### src/rtl/cond_logic.sv
// cond_logic: architectural NZCV flags register, condition-field evaluation,
// condition-gated datapath write strobes and executed/squashed counters.
// Flags are written only by instructions whose own condition passed, and each
// instruction is judged against the flags as they stood before its own edge.
module cond_logic #(
   parameter int CNT_W = 16
) (
   input  logic             clk,
   input  logic             reset,
   input  logic             InstrValid,
   input  logic [3:0]       Cond,
   input  logic [3:0]       ALUFlags,
   input  logic [1:0]       FlagW,
   input  logic             PCS,
   input  logic             RegW,
   input  logic             MemW,
   input  logic             NoWrite,
   input  logic             CountClr,
   output logic             PCSrc,
   output logic             RegWrite,
   output logic             MemWrite,
   output logic             CondEx,
   output logic [3:0]       Flags,
   output logic [CNT_W-1:0] ExecCount,
   output logic [CNT_W-1:0] SquashCount
);

   localparam logic [CNT_W-1:0] CNT_ZERO = {CNT_W{1'b0}};
   localparam logic [CNT_W-1:0] CNT_ONE  = {{(CNT_W-1){1'b0}}, 1'b1};

   // Evaluate a 4-bit condition code against an NZCV vector ([3]=N .. [0]=V).
   function automatic logic cond_eval(input logic [3:0] cond, input logic [3:0] nzcv);
      logic n_s;
      logic z_s;
      logic c_s;
      logic v_s;
      logic res_s;
      n_s = nzcv[3];
      z_s = nzcv[2];
      c_s = nzcv[1];
      v_s = nzcv[0];
      case (cond)
         4'b0000: res_s = z_s;                        // EQ
         4'b0001: res_s = ~z_s;                       // NE
         4'b0010: res_s = c_s;                        // CS
         4'b0011: res_s = ~c_s;                       // CC
         4'b0100: res_s = n_s;                        // MI
         4'b0101: res_s = ~n_s;                       // PL
         4'b0110: res_s = v_s;                        // VS
         4'b0111: res_s = ~v_s;                       // VC
         4'b1000: res_s = c_s & ~z_s;                 // HI
         4'b1001: res_s = ~c_s | z_s;                 // LS
         4'b1010: res_s = ~(n_s ^ v_s);               // GE
         4'b1011: res_s = n_s ^ v_s;                  // LT
         4'b1100: res_s = ~z_s & ~(n_s ^ v_s);        // GT
         4'b1101: res_s = z_s | (n_s ^ v_s);          // LE
         4'b1110: res_s = 1'b1;                       // AL
         default: res_s = 1'b1;                       // unconditional
      endcase
      return res_s;
   endfunction

   logic [3:0]       flags_r;
   logic [CNT_W-1:0] exec_cnt_r;
   logic [CNT_W-1:0] squash_cnt_r;
   logic             cond_ex_s;
   logic             go_s;

   // Condition result from the stored flags and the gated write strobes.
   always_comb begin
      cond_ex_s = cond_eval(Cond, flags_r);
      go_s      = InstrValid & cond_ex_s;
      PCSrc     = PCS & go_s;
      RegWrite  = RegW & go_s & ~NoWrite;
      MemWrite  = MemW & go_s;
   end

   assign CondEx      = cond_ex_s;
   assign Flags       = flags_r;
   assign ExecCount   = exec_cnt_r;
   assign SquashCount = squash_cnt_r;

   // Flags register: N,Z and C,V fields are written independently, and only
   // by an executing instruction, so ALU bits that were not requested (which
   // may be X for logic ops) never enter the register.
   always_ff @(posedge clk or negedge reset) begin
      if (!reset) begin
         flags_r <= 4'b0000;
      end else begin
         if (go_s && FlagW[1]) begin
            flags_r[3:2] <= ALUFlags[3:2];
         end
         if (go_s && FlagW[0]) begin
            flags_r[1:0] <= ALUFlags[1:0];
         end
      end
   end

   // Executed / squashed counters; clear wins over increment, wrap on overflow.
   always_ff @(posedge clk or negedge reset) begin
      if (!reset) begin
         exec_cnt_r   <= CNT_ZERO;
         squash_cnt_r <= CNT_ZERO;
      end else if (CountClr) begin
         exec_cnt_r   <= CNT_ZERO;
         squash_cnt_r <= CNT_ZERO;
      end else if (InstrValid) begin
         if (cond_ex_s) begin
            exec_cnt_r <= exec_cnt_r + CNT_ONE;
         end else begin
            squash_cnt_r <= squash_cnt_r + CNT_ONE;
         end
      end
   end

endmodule

### config.mk
export PLATFORM = ihp-sg13g2
export DESIGN_NAME = cond_logic
export DESIGN_NICKNAME = d
export VERILOG_FILES = /design/src/rtl/cond_logic.sv
export SDC_FILE = /design/constraint.sdc
export NUM_CORES = 1
export LEC_CHECK = 0
export CORE_MARGIN = 22
export CORE_UTILIZATION = 30
export DETAILED_ROUTE_END_ITERATION = 8
export DONT_BUFFER_PORTS = 1
export PLACE_DENSITY = 0.52
export REMOVE_ABC_BUFFERS = 1
export SYNTH_ARGS = -nofsm -noshare
export SYNTH_HDL_FRONTEND = slang
export SYNTH_SLANG_ARGS = --single-unit
### constraint.sdc
create_clock -name clk -period 1.9 [get_ports clk]
set_input_delay 0.19 -clock clk [delete_from_list [all_inputs] [get_ports clk]]
set_output_delay 0.19 -clock clk [all_outputs]
set_load 0.01 [all_outputs]
==> flow_summary.ini, run 1 <==
[run_status]
status = finished, final reports clean

[critical_path]
startpoint_type = flip-flop
crit_required_ns = 1.71
crit_fanout = 7
crit_path_top_delay_cell = dfrbpq_1
crit_arrival_ns = 1.44
critical_path_class = reg2out
slowest_delay_ns = 0.25
crit_path_end_kind = output pin
cp_cell_sequence = xnor2_1, mux2_1, nand3_1, and4_1, buf_1, nor2_1, and2_1

[finish]
final_nets = 257
area_growth_pct = 3.330
drive_above_1_share_pct = 5.394
finalInstanceArea_um2 = 3885
layout_commonest_cell = dfrbpq_1
antenna-diode-count = 0
layout_common_cells = 36 x dfrbpq_1, 23 x a21oi_1, 22 x o21ai_1

[die]
rows = 29
die_h_um = 155.9
die-width_um = 155.9
dieArea_um2 = 24320
core_um2 = 12260
initial_core_util_pct = 30.66
tapCellCount = 0
ios = 58

[power_and_ir_drop]
total_leakage_power_uw = 0.5329
p_sw_share_pct = 21.67
vdd_drop_max_uv = 6764
p_per_area_nw_per_um2 = 457.4
p_switching_uw = 385.0
p_int_uw = 1391
combPwrFrac_pct = 14.2
p_clk_share_pct = 20.6
pwr-share-seq_pct = 65.2

[yosys]
synth.distinct_cells = 28
yosysSeqAreaShare_pct = 46.91
ys_warn_count = 1
ys_ff_latch = 36
syn_inst = 229
avgSynthCellArea_um2 = 16.42
ys.flop_type = dfrbpq_1
synth-compound-area-share_pct = 11.49
synth_comb_area_leader = simple AND/OR/NAND/NOR gates
yosys.area_share.simple_pct = 27.46
synth-xor-area-share_pct = 1.544
syn_area_um2 = 3759
muxShareOfSynthArea_pct = 8.205

[sta]
slew_violations = 0
tns_ns = 0
drv_fanout = 0
hold_viol_final = 0
setup_slack_ns = 0.2659
relSlewSlack_pct = 87.26
holdWs_ns = 0.01321
setup_viol = 0
clock_skew_ns = 0.005463
rsz0062_at_grt = no
tightest_slew_ns = 0.3193
fmax_ghz = 0.6119
min_period_ns = 1.634
fin_crit_sh_pct = 86.01

[placed_design]
place_area_um2 = 3732
routabilityCongestion = 0.5238
dp_hpwl_um = 5658
io_buffers = 0
dpl_worst_slack_ns = 0.3730

[clock_tree]
cts_inserted_buffers = 9
postCtsHoldBufs = 0
post-cts-setup-buffers = 0
htreeDepth = 3
clock-sinks = 36
clk_latency_ns = 0.22
clockRootBuffer = buf_4
clk_pin_slew_worst_paths_ns = 0.04
post_cts_resized = 0
clockBufferDepth = 2
cts_tree = built

[flow_run]
max_cap_viol_count = 0

[detailed_routing]
routedWlPerCell_um = 31.85
vias = 1612
wl_um = 7675
detail-route-antenna-nets = 0
drt-initial-drc-count = 66
drc = 0
first_pass_iters = 4
routed_via_density = 6.689

[min_path]
hold_class = in2reg

[global_routing]
overflow = 0
grt_use_total_pct = 4.514
grt_max_degree = 42
grt_pass1_wl_um = 11920
antenna_found_initial = 0
grt_pass1_vias = 1685
[power by group through the flow]
| stage | clock network, µW | logic [µW] | registers (µW) |
|---|---|---|---|
| finish | 367 | 252 | 1160 |
| global route | 411 | 278 | 1170 |
| detailed placement | 0 | 252 | 1180 |
| CTS | 382 | 255 | 1160 |
| global placement | 0 | 250 | 1180 |
| floorplan | 0 | 184 | 1150 |
[final timing paths]
kind                                             start                     endpoint  slack (ns)  cells past startpoint
max                               Flags[3]$_DFFE_PN0P_                     MemWrite        0.27                      7
min                                           CountClr  SquashCount[14]$_DFFE_PN0P_        0.01                      1
max reg2reg                       Flags[3]$_DFFE_PN0P_    ExecCount[11]$_DFFE_PN0P_        0.36                      8
min reg2reg                SquashCount[15]$_DFFE_PN0P_  SquashCount[15]$_DFFE_PN0P_        0.34                      2
max in group asynchronous                        reset     ExecCount[3]$_DFFE_PN0P_        1.81                      0
min in group asynchronous                        reset  SquashCount[14]$_DFFE_PN0P_        0.06                      0
[metal layers]
layer | track usage (%) | routed length [µm]
Metal2 | 11.32 | 4136
Metal3 | 7.228 | 3510
Metal4 | 0 | 28
Metal5 | 0 | 0
[critical path, delay by kind of cell, from the launching register on]
kind,cells,cell delay (ns)
muxes,1,0.15
DFF,1,0.25
and+or+nand+nor,4,0.55
xor gates and xnor gates,1,0.15
buffers and inverters,1,0.13
[final cells by class]
cell class	instances	area, µm²
clock inverters	4	21.77
flip-flops and latches	36	1764
fillers	815	8375
multi-input cells	171	1831
clock buffers	9	130.6
inverters	10	54.43
repair buffers	11	83.46
[through the flow]
step	total power [µW]	std cells	utilization, %
2_1_floorplan	1337	217	-
3_3_place_gp	1425	228	30.44
3_5_place_dp	1427	228	30.44
4_1_cts	1799	241	31.69
5_1_grt	1856	241	31.69
6_report	1777	241	31.69
[registers in the layout, summed over array words and instances (netlist names)]
register and flops:
Flags 4, SquashCount 16, ExecCount 16
[synth_stat cells, types with 4 or more instances]
| library cell | count | area [µm²] |
|---|---|---|
| nand3_1 | 11 | 99.79 |
| nand2_1 | 14 | 101.6 |
| a21oi_1 | 23 | 208.7 |
| nor3_1 | 4 | 36.29 |
| nor2b_1 | 9 | 81.65 |
| nor2_1 | 15 | 108.9 |
| and2_1 | 8 | 72.58 |
| o21ai_1 | 22 | 199.6 |
| inv_1 | 10 | 54.43 |
| and4_1 | 6 | 87.09 |
| buf_2 | 4 | 36.29 |
| nand4_1 | 8 | 87.09 |
| or3_1 | 18 | 228.6 |
| dfrbpq_1 | 36 | 1764 |
| mux2_1 | 17 | 308.4 |
| buf_1 | 7 | 50.80 |
[logic make-up after synthesis]
logic type                Yosys count
AOI/OAI and AO/OA                  47
xor gates and xnor gates            4
buffers and inverters              22
DFF                                36
muxes                              17
and+or+nand+nor                   103
(Power assumes the default switching activity.)
==> inputs of run 2 (changes only) <==
--- a/config.mk
+++ b/config.mk
@@ -5,6 +5,7 @@
 export SDC_FILE = /design/constraint.sdc
 export NUM_CORES = 1
 export LEC_CHECK = 0
+export CAP_MARGIN = 20
 export CORE_MARGIN = 22
 export CORE_UTILIZATION = 30
 export DETAILED_ROUTE_END_ITERATION = 8
==> constraint.sdc (replaced) <==
create_clock -name clk -period 1.7 [get_ports clk]
set_input_delay 0.17 -clock clk [delete_from_list [all_inputs] [get_ports clk]]
set_output_delay 0.17 -clock clk [all_outputs]
set_load 0.01 [all_outputs]
==> flow_summary.ini, run 2 (synthesized netlist as in run 1, its figures left out) <==
[run_status]
status = finished, violations left
violations = max-fanout violations

[min_path]
hold_class = in2async

[sta]
setup_viol = 0
fmax_ghz = 0.6470
relSlewSlack_pct = 86.14
slew_violations = 0
holdWs_ns = 0.03749
clock_skew_ns = 0.006665
min_period_ns = 1.546
fin_crit_sh_pct = 90.92
rsz0062_at_grt = no
drv_fanout = 1
hold_viol_final = 0
tightest_slew_ns = 0.3476
tns_ns = 0

[global_routing]
overflow = 0
grt_pass1_wl_um = 11660
antenna_found_initial = 0
grt_pass1_vias = 1652
grt_use_total_pct = 4.481
grt_max_degree = 39

[clock_tree]
post-cts-setup-buffers = 0
clockBufferDepth = 2
cts_tree = built
clk_pin_slew_worst_paths_ns = 0.04
htreeDepth = 3
cts_inserted_buffers = 9
clockRootBuffer = buf_4
clock-sinks = 36
clk_latency_ns = 0.23

[critical_path]
crit_path_top_delay_cell = dfrbpq_1
crit_path_end_kind = output pin
critical_path_class = reg2out
crit_required_ns = 1.53
slowest_delay_ns = 0.24
rr_worst_depth = 6
cp_cell_sequence = xnor2_1, mux2_1, nand2_1, and4_1, buf_2, nor2_1, and2_1
crit_arrival_ns = 1.38
crit_fanout = 7
startpoint_type = flip-flop

[die]
die-width_um = 155.9
dieArea_um2 = 24320
initial_core_util_pct = 30.66
ios = 58
tapCellCount = 0
core_um2 = 12260
die_h_um = 155.9
rows = 29

[placed_design]
io_buffers = 0
routabilityCongestion = 0.5124
dp_hpwl_um = 5702

[finish]
area_growth_pct = 5.984
drive_above_1_share_pct = 6.048
layout_commonest_cell = dfrbpq_1
final_util_pct = 32.50
n_fill_cell = 818
layout_common_cells = 35 x dfrbpq_1, 23 x a21oi_1, 22 x o21ai_1
antenna-diode-count = 0
final_nets = 264

[detailed_routing]
first_pass_iters = 4
drt-initial-drc-count = 79
routedWlPerCell_um = 32.72
wl_um = 8114
vias = 1677
detail-route-antenna-nets = 0
routed_via_density = 6.762
drc = 0

[power_and_ir_drop]
p_per_area_nw_per_um2 = 505.9
total_leakage_power_uw = 0.5278
vdd_drop_max_uv = 3163

[flow_run]
max_cap_viol_count = 0
-- run 2: changes by cell type in the layout (fill, tap and decap cells not counted), sizes merged --
cell,change
dlygate4sd3,+5
buf,+2
-- run 2: final cells by class --
cell class / instances / area, µm² / area share (%)
Inverter: 10 / 54.43 / 1.366
Clock inverter: 4 / 21.77 / 0.5464
Clock buffer: 9 / 130.6 / 3.279
Timing Repair Buffer: 18 / 181.4 / 4.554
Sequential cell: 36 / 1765 / 44.31
Multi-Input combinational cell: 171 / 1831 / 45.95
-- run 2: worst paths after layout --
check	start	end	slack (ns)
max in group asynchronous	reset	ExecCount[12]$_DFFE_PN0P_	1.63
worst min register to register	ExecCount[15]$_DFFE_PN0P_	ExecCount[15]$_DFFE_PN0P_	0.36
worst max register to register	ExecCount[1]$_DFFE_PN0P_	ExecCount[15]$_DFFE_PN0P_	0.23
worst max-delay path	Flags[3]$_DFFE_PN0P_	MemWrite	0.15
worst min-delay path	reset	SquashCount[12]$_DFFE_PN0P_	0.04
min in group clk	InstrValid	ExecCount[6]$_DFFE_PN0P_	0.07
-- run 2: worst max-delay path: cells and delay by family (launching register included) --
kind / cells / cell delay, ns
XOR/XNOR: 1 / 0.14
multiplexers: 1 / 0.21
flip-flops: 1 / 0.24
buffers and inverters: 1 / 0.14
AND/OR/NAND/NOR: 4 / 0.42
-- run 2: routing by layer --
metal   wire length [µm]  GRT usage [%]
Metal2              4323          10.73
Metal3              3772          7.562
Metal4                18              0
Metal5                 0              0
-- run 2: metrics by stage --
| step | worst slack [ns] | instances | area, µm² | power (µW) |
|---|---|---|---|---|
| detailed placement | 0.1919 | 230 | 3747 | 1612 |
| floorplan | 0.03910 | 217 | 3649 | 1495 |
| global route | 0.01130 | 248 | 3984 | 2107 |
| finish | 0.1543 | 248 | 3984 | 2016 |
| CTS | 0.02507 | 245 | 3932 | 2025 |
| global placement | 0.1849 | 230 | 3747 | 1611 |
-- run 2: power by group --
part / switching (µW) / internal [µW]
Combinational: 175 / 141
Sequential: 60.7 / 1230
Clock: 206 / 201
Total: 442 / 1570
-- run 2: timing repair --
item,4_1_cts,5_1_grt
hold buffers,2,3
endpoints found under the setup margin,0,3
hold endpoints to repair,4,13
resized for setup,0,2
==> inputs of run 3 (changes only) <==
--- a/config.mk
+++ b/config.mk
@@ -5,12 +5,13 @@
 export SDC_FILE = /design/constraint.sdc
 export NUM_CORES = 1
 export LEC_CHECK = 0
+export ABC_AREA = 1
 export CAP_MARGIN = 20
 export CORE_MARGIN = 22
 export CORE_UTILIZATION = 30
 export DETAILED_ROUTE_END_ITERATION = 8
 export DONT_BUFFER_PORTS = 1
-export PLACE_DENSITY = 0.52
+export PLACE_DENSITY = 0.53
 export REMOVE_ABC_BUFFERS = 1
 export SYNTH_ARGS = -nofsm -noshare
 export SYNTH_HDL_FRONTEND = slang
==> flow_summary.ini, run 3 <==
[sta]
slew_violations = 0
min_period_ns = 1.512
relSlewSlack_pct = 91.75
holdWs_ns = 0.03833
fmax_ghz = 0.6614
drv_fanout = 0
clock_skew_ns = 0.007512
setup_viol = 0
hold_viol_final = 0
fin_crit_sh_pct = 88.94
tightest_slew_ns = 0.2068
setup_slack_ns = 0.1880

[min_path]
hold_class = in2async

[critical_path]
crit_arrival_ns = 1.34
crit_path_end_kind = output pin
crit_required_ns = 1.53
critical_path_class = reg2out
crit_fanout = 6
startpoint_type = flip-flop
ff2ff_setup_slack_ns = 0.23

[detailed_routing]
first_pass_iters = 5
vias = 1553
wl_um = 7500
routedWlPerCell_um = 28.74
routed_via_density = 5.950
detail-route-antenna-nets = 0
drc = 0
drt-initial-drc-count = 81

[finish]
antenna-diode-count = 0
layout_common_cells = 36 x nor2_1, 35 x inv_1, 34 x dfrbpq_1
drive_above_1_share_pct = 11.49
final_nets = 277
area_growth_pct = 8.609
final_util_pct = 33.14
layout_commonest_cell = nor2_1

[yosys]
yosys-top-cells-area = dfrbpq_1 51%, nor3_1 7.6%, nor2_1 7.6%, nand2_1 6.3%, inv_1 4.9%
ys_warn_count = 1
syn_area_um2 = 3456
ys_ff_latch = 36
synth.distinct_cells = 27
avgSynthCellArea_um2 = 14.52
synth_commonest_cells = 36 x dfrbpq_1, 36 x nor2_1, 31 x inv_1, 30 x nand2_1, 29 x nor3_1
synth_top_area_share_pct = 51.02
yosysSeqAreaShare_pct = 51.02
synth_top_cell_by_area = dfrbpq_1
ys.flop_type = dfrbpq_1
syn_inst = 238

[global_routing]
grt_use_total_pct = 4.466
grt_pass1_wl_um = 11210
grt_pass1_vias = 1621
antenna_found_initial = 0
grt_max_degree = 37
overflow = 0

[flow_run]
max_cap_viol_count = 0

[clock_tree]
clockRootBuffer = buf_4
clockBufferDepth = 2
htreeDepth = 3
cts_inserted_buffers = 9
clk_pin_slew_worst_paths_ns = 0.04
clk_latency_ns = 0.23
cts_tree = built
clock-sinks = 36

[power_and_ir_drop]
total_leakage_power_uw = 0.4811
p_per_area_nw_per_um2 = 473.4
power_uw = 1777
vdd_drop_max_uv = 3691

[placed_design]
dpl_worst_slack_ns = 0.1394
routabilityCongestion = 0.5022
dp_hpwl_um = 5429
io_buffers = 0

[run_status]
status = finished, final reports clean

[die]
tapCellCount = 0
ios = 58
dieArea_um2 = 22900
die-width_um = 151.3
initial_core_util_pct = 30.51
core_um2 = 11330
rows = 28
die_h_um = 151.3
-- run 3: final cells by class --
cell class,instances,area [µm²]
Sequential cell,36,1767
Inverter,32,176.0
Clock inverter,4,21.77
Multi-Input combinational cell,165,1491
Timing Repair Buffer,15,166.9
Fill cell,768,7575
Clock buffer,9,130.6
-- run 3: path summary, 6_finish.rpt --
path                       depth (start not counted)                          to                  from
setup / recovery                                  10                       PCSrc  Flags[2]$_DFFE_PN0P_
hold / removal                                     0  SquashCount[9]$_DFFE_PN0P_                 reset
setup reg to reg                                  13   ExecCount[14]$_DFFE_PN0P_  Flags[2]$_DFFE_PN0P_
hold reg to reg                                    2        Flags[3]$_DFFE_PN0P_  Flags[3]$_DFFE_PN0P_
max in group asynchronous                          0        Flags[1]$_DFFE_PN0P_                 reset
min in group clk                                   2        Flags[0]$_DFFE_PN0P_           ALUFlags[0]
-- run 3: power breakdown --
| group | switching, µW | internal (µW) |
|---|---|---|
| registers | 32.1 | 1190 |
| clock network | 217 | 201 |
| logic | 83.1 | 56.9 |
| total | 332 | 1440 |
-- run 3: kinds of logic after synthesis --
| family | count (synthesis) | synth area share, % |
|---|---|---|
| buffers and inverters | 37 | 6.404 |
| flip-flops | 36 | 51.02 |
| multiplexers | 1 | 0.5249 |
| AND/OR/NAND/NOR | 145 | 36.59 |
| XOR/XNOR | 2 | 0.8399 |
| AO/OA/AOI/OAI | 17 | 4.619 |
-- run 3: timing repair --
action / in CTS / in global routing
setup buffers: 0 / 3
pin swaps: 0 / 3
hold buffers: 2 / 4
hold endpoints to repair: 3 / 4
resized for setup: 2 / 6
setup endpoints to repair: 1 / 8
-- run 3: through the flow --
stage | area, µm² | TNS (ns) | std cells
detailed placement | 3455 | 0 | 239
finish | 3754 | 0 | 261
CTS | 3651 | -0.003262 | 254
global placement | 3455 | 0 | 239
global route | 3754 | -0.002610 | 261
floorplan | 3411 | 0 | 233
-- run 3: critical path: stages (launching register included) --
cell and delay (ns):
dfrbpq_1 0.23, nand2_1 0.06, nand3_1 0.09, nand2_1 0.06, nand2_1 0.05, nor2b_1 0.07, nor2b_1 0.10, nand2_2 0.16
nand2_2 0.09, buf_2 0.12, nor2b_1 0.08
-- run 3: metal layers --
metal / global-route usage, % / up-vias / routed length [µm]
Metal2: 11.03 / 700 / 4010
Metal4: 0 / 0 / 51
Metal3: 7.278 / 11 / 3438
Metal5: 0 / - / 0
Metal1: - / 842 / -
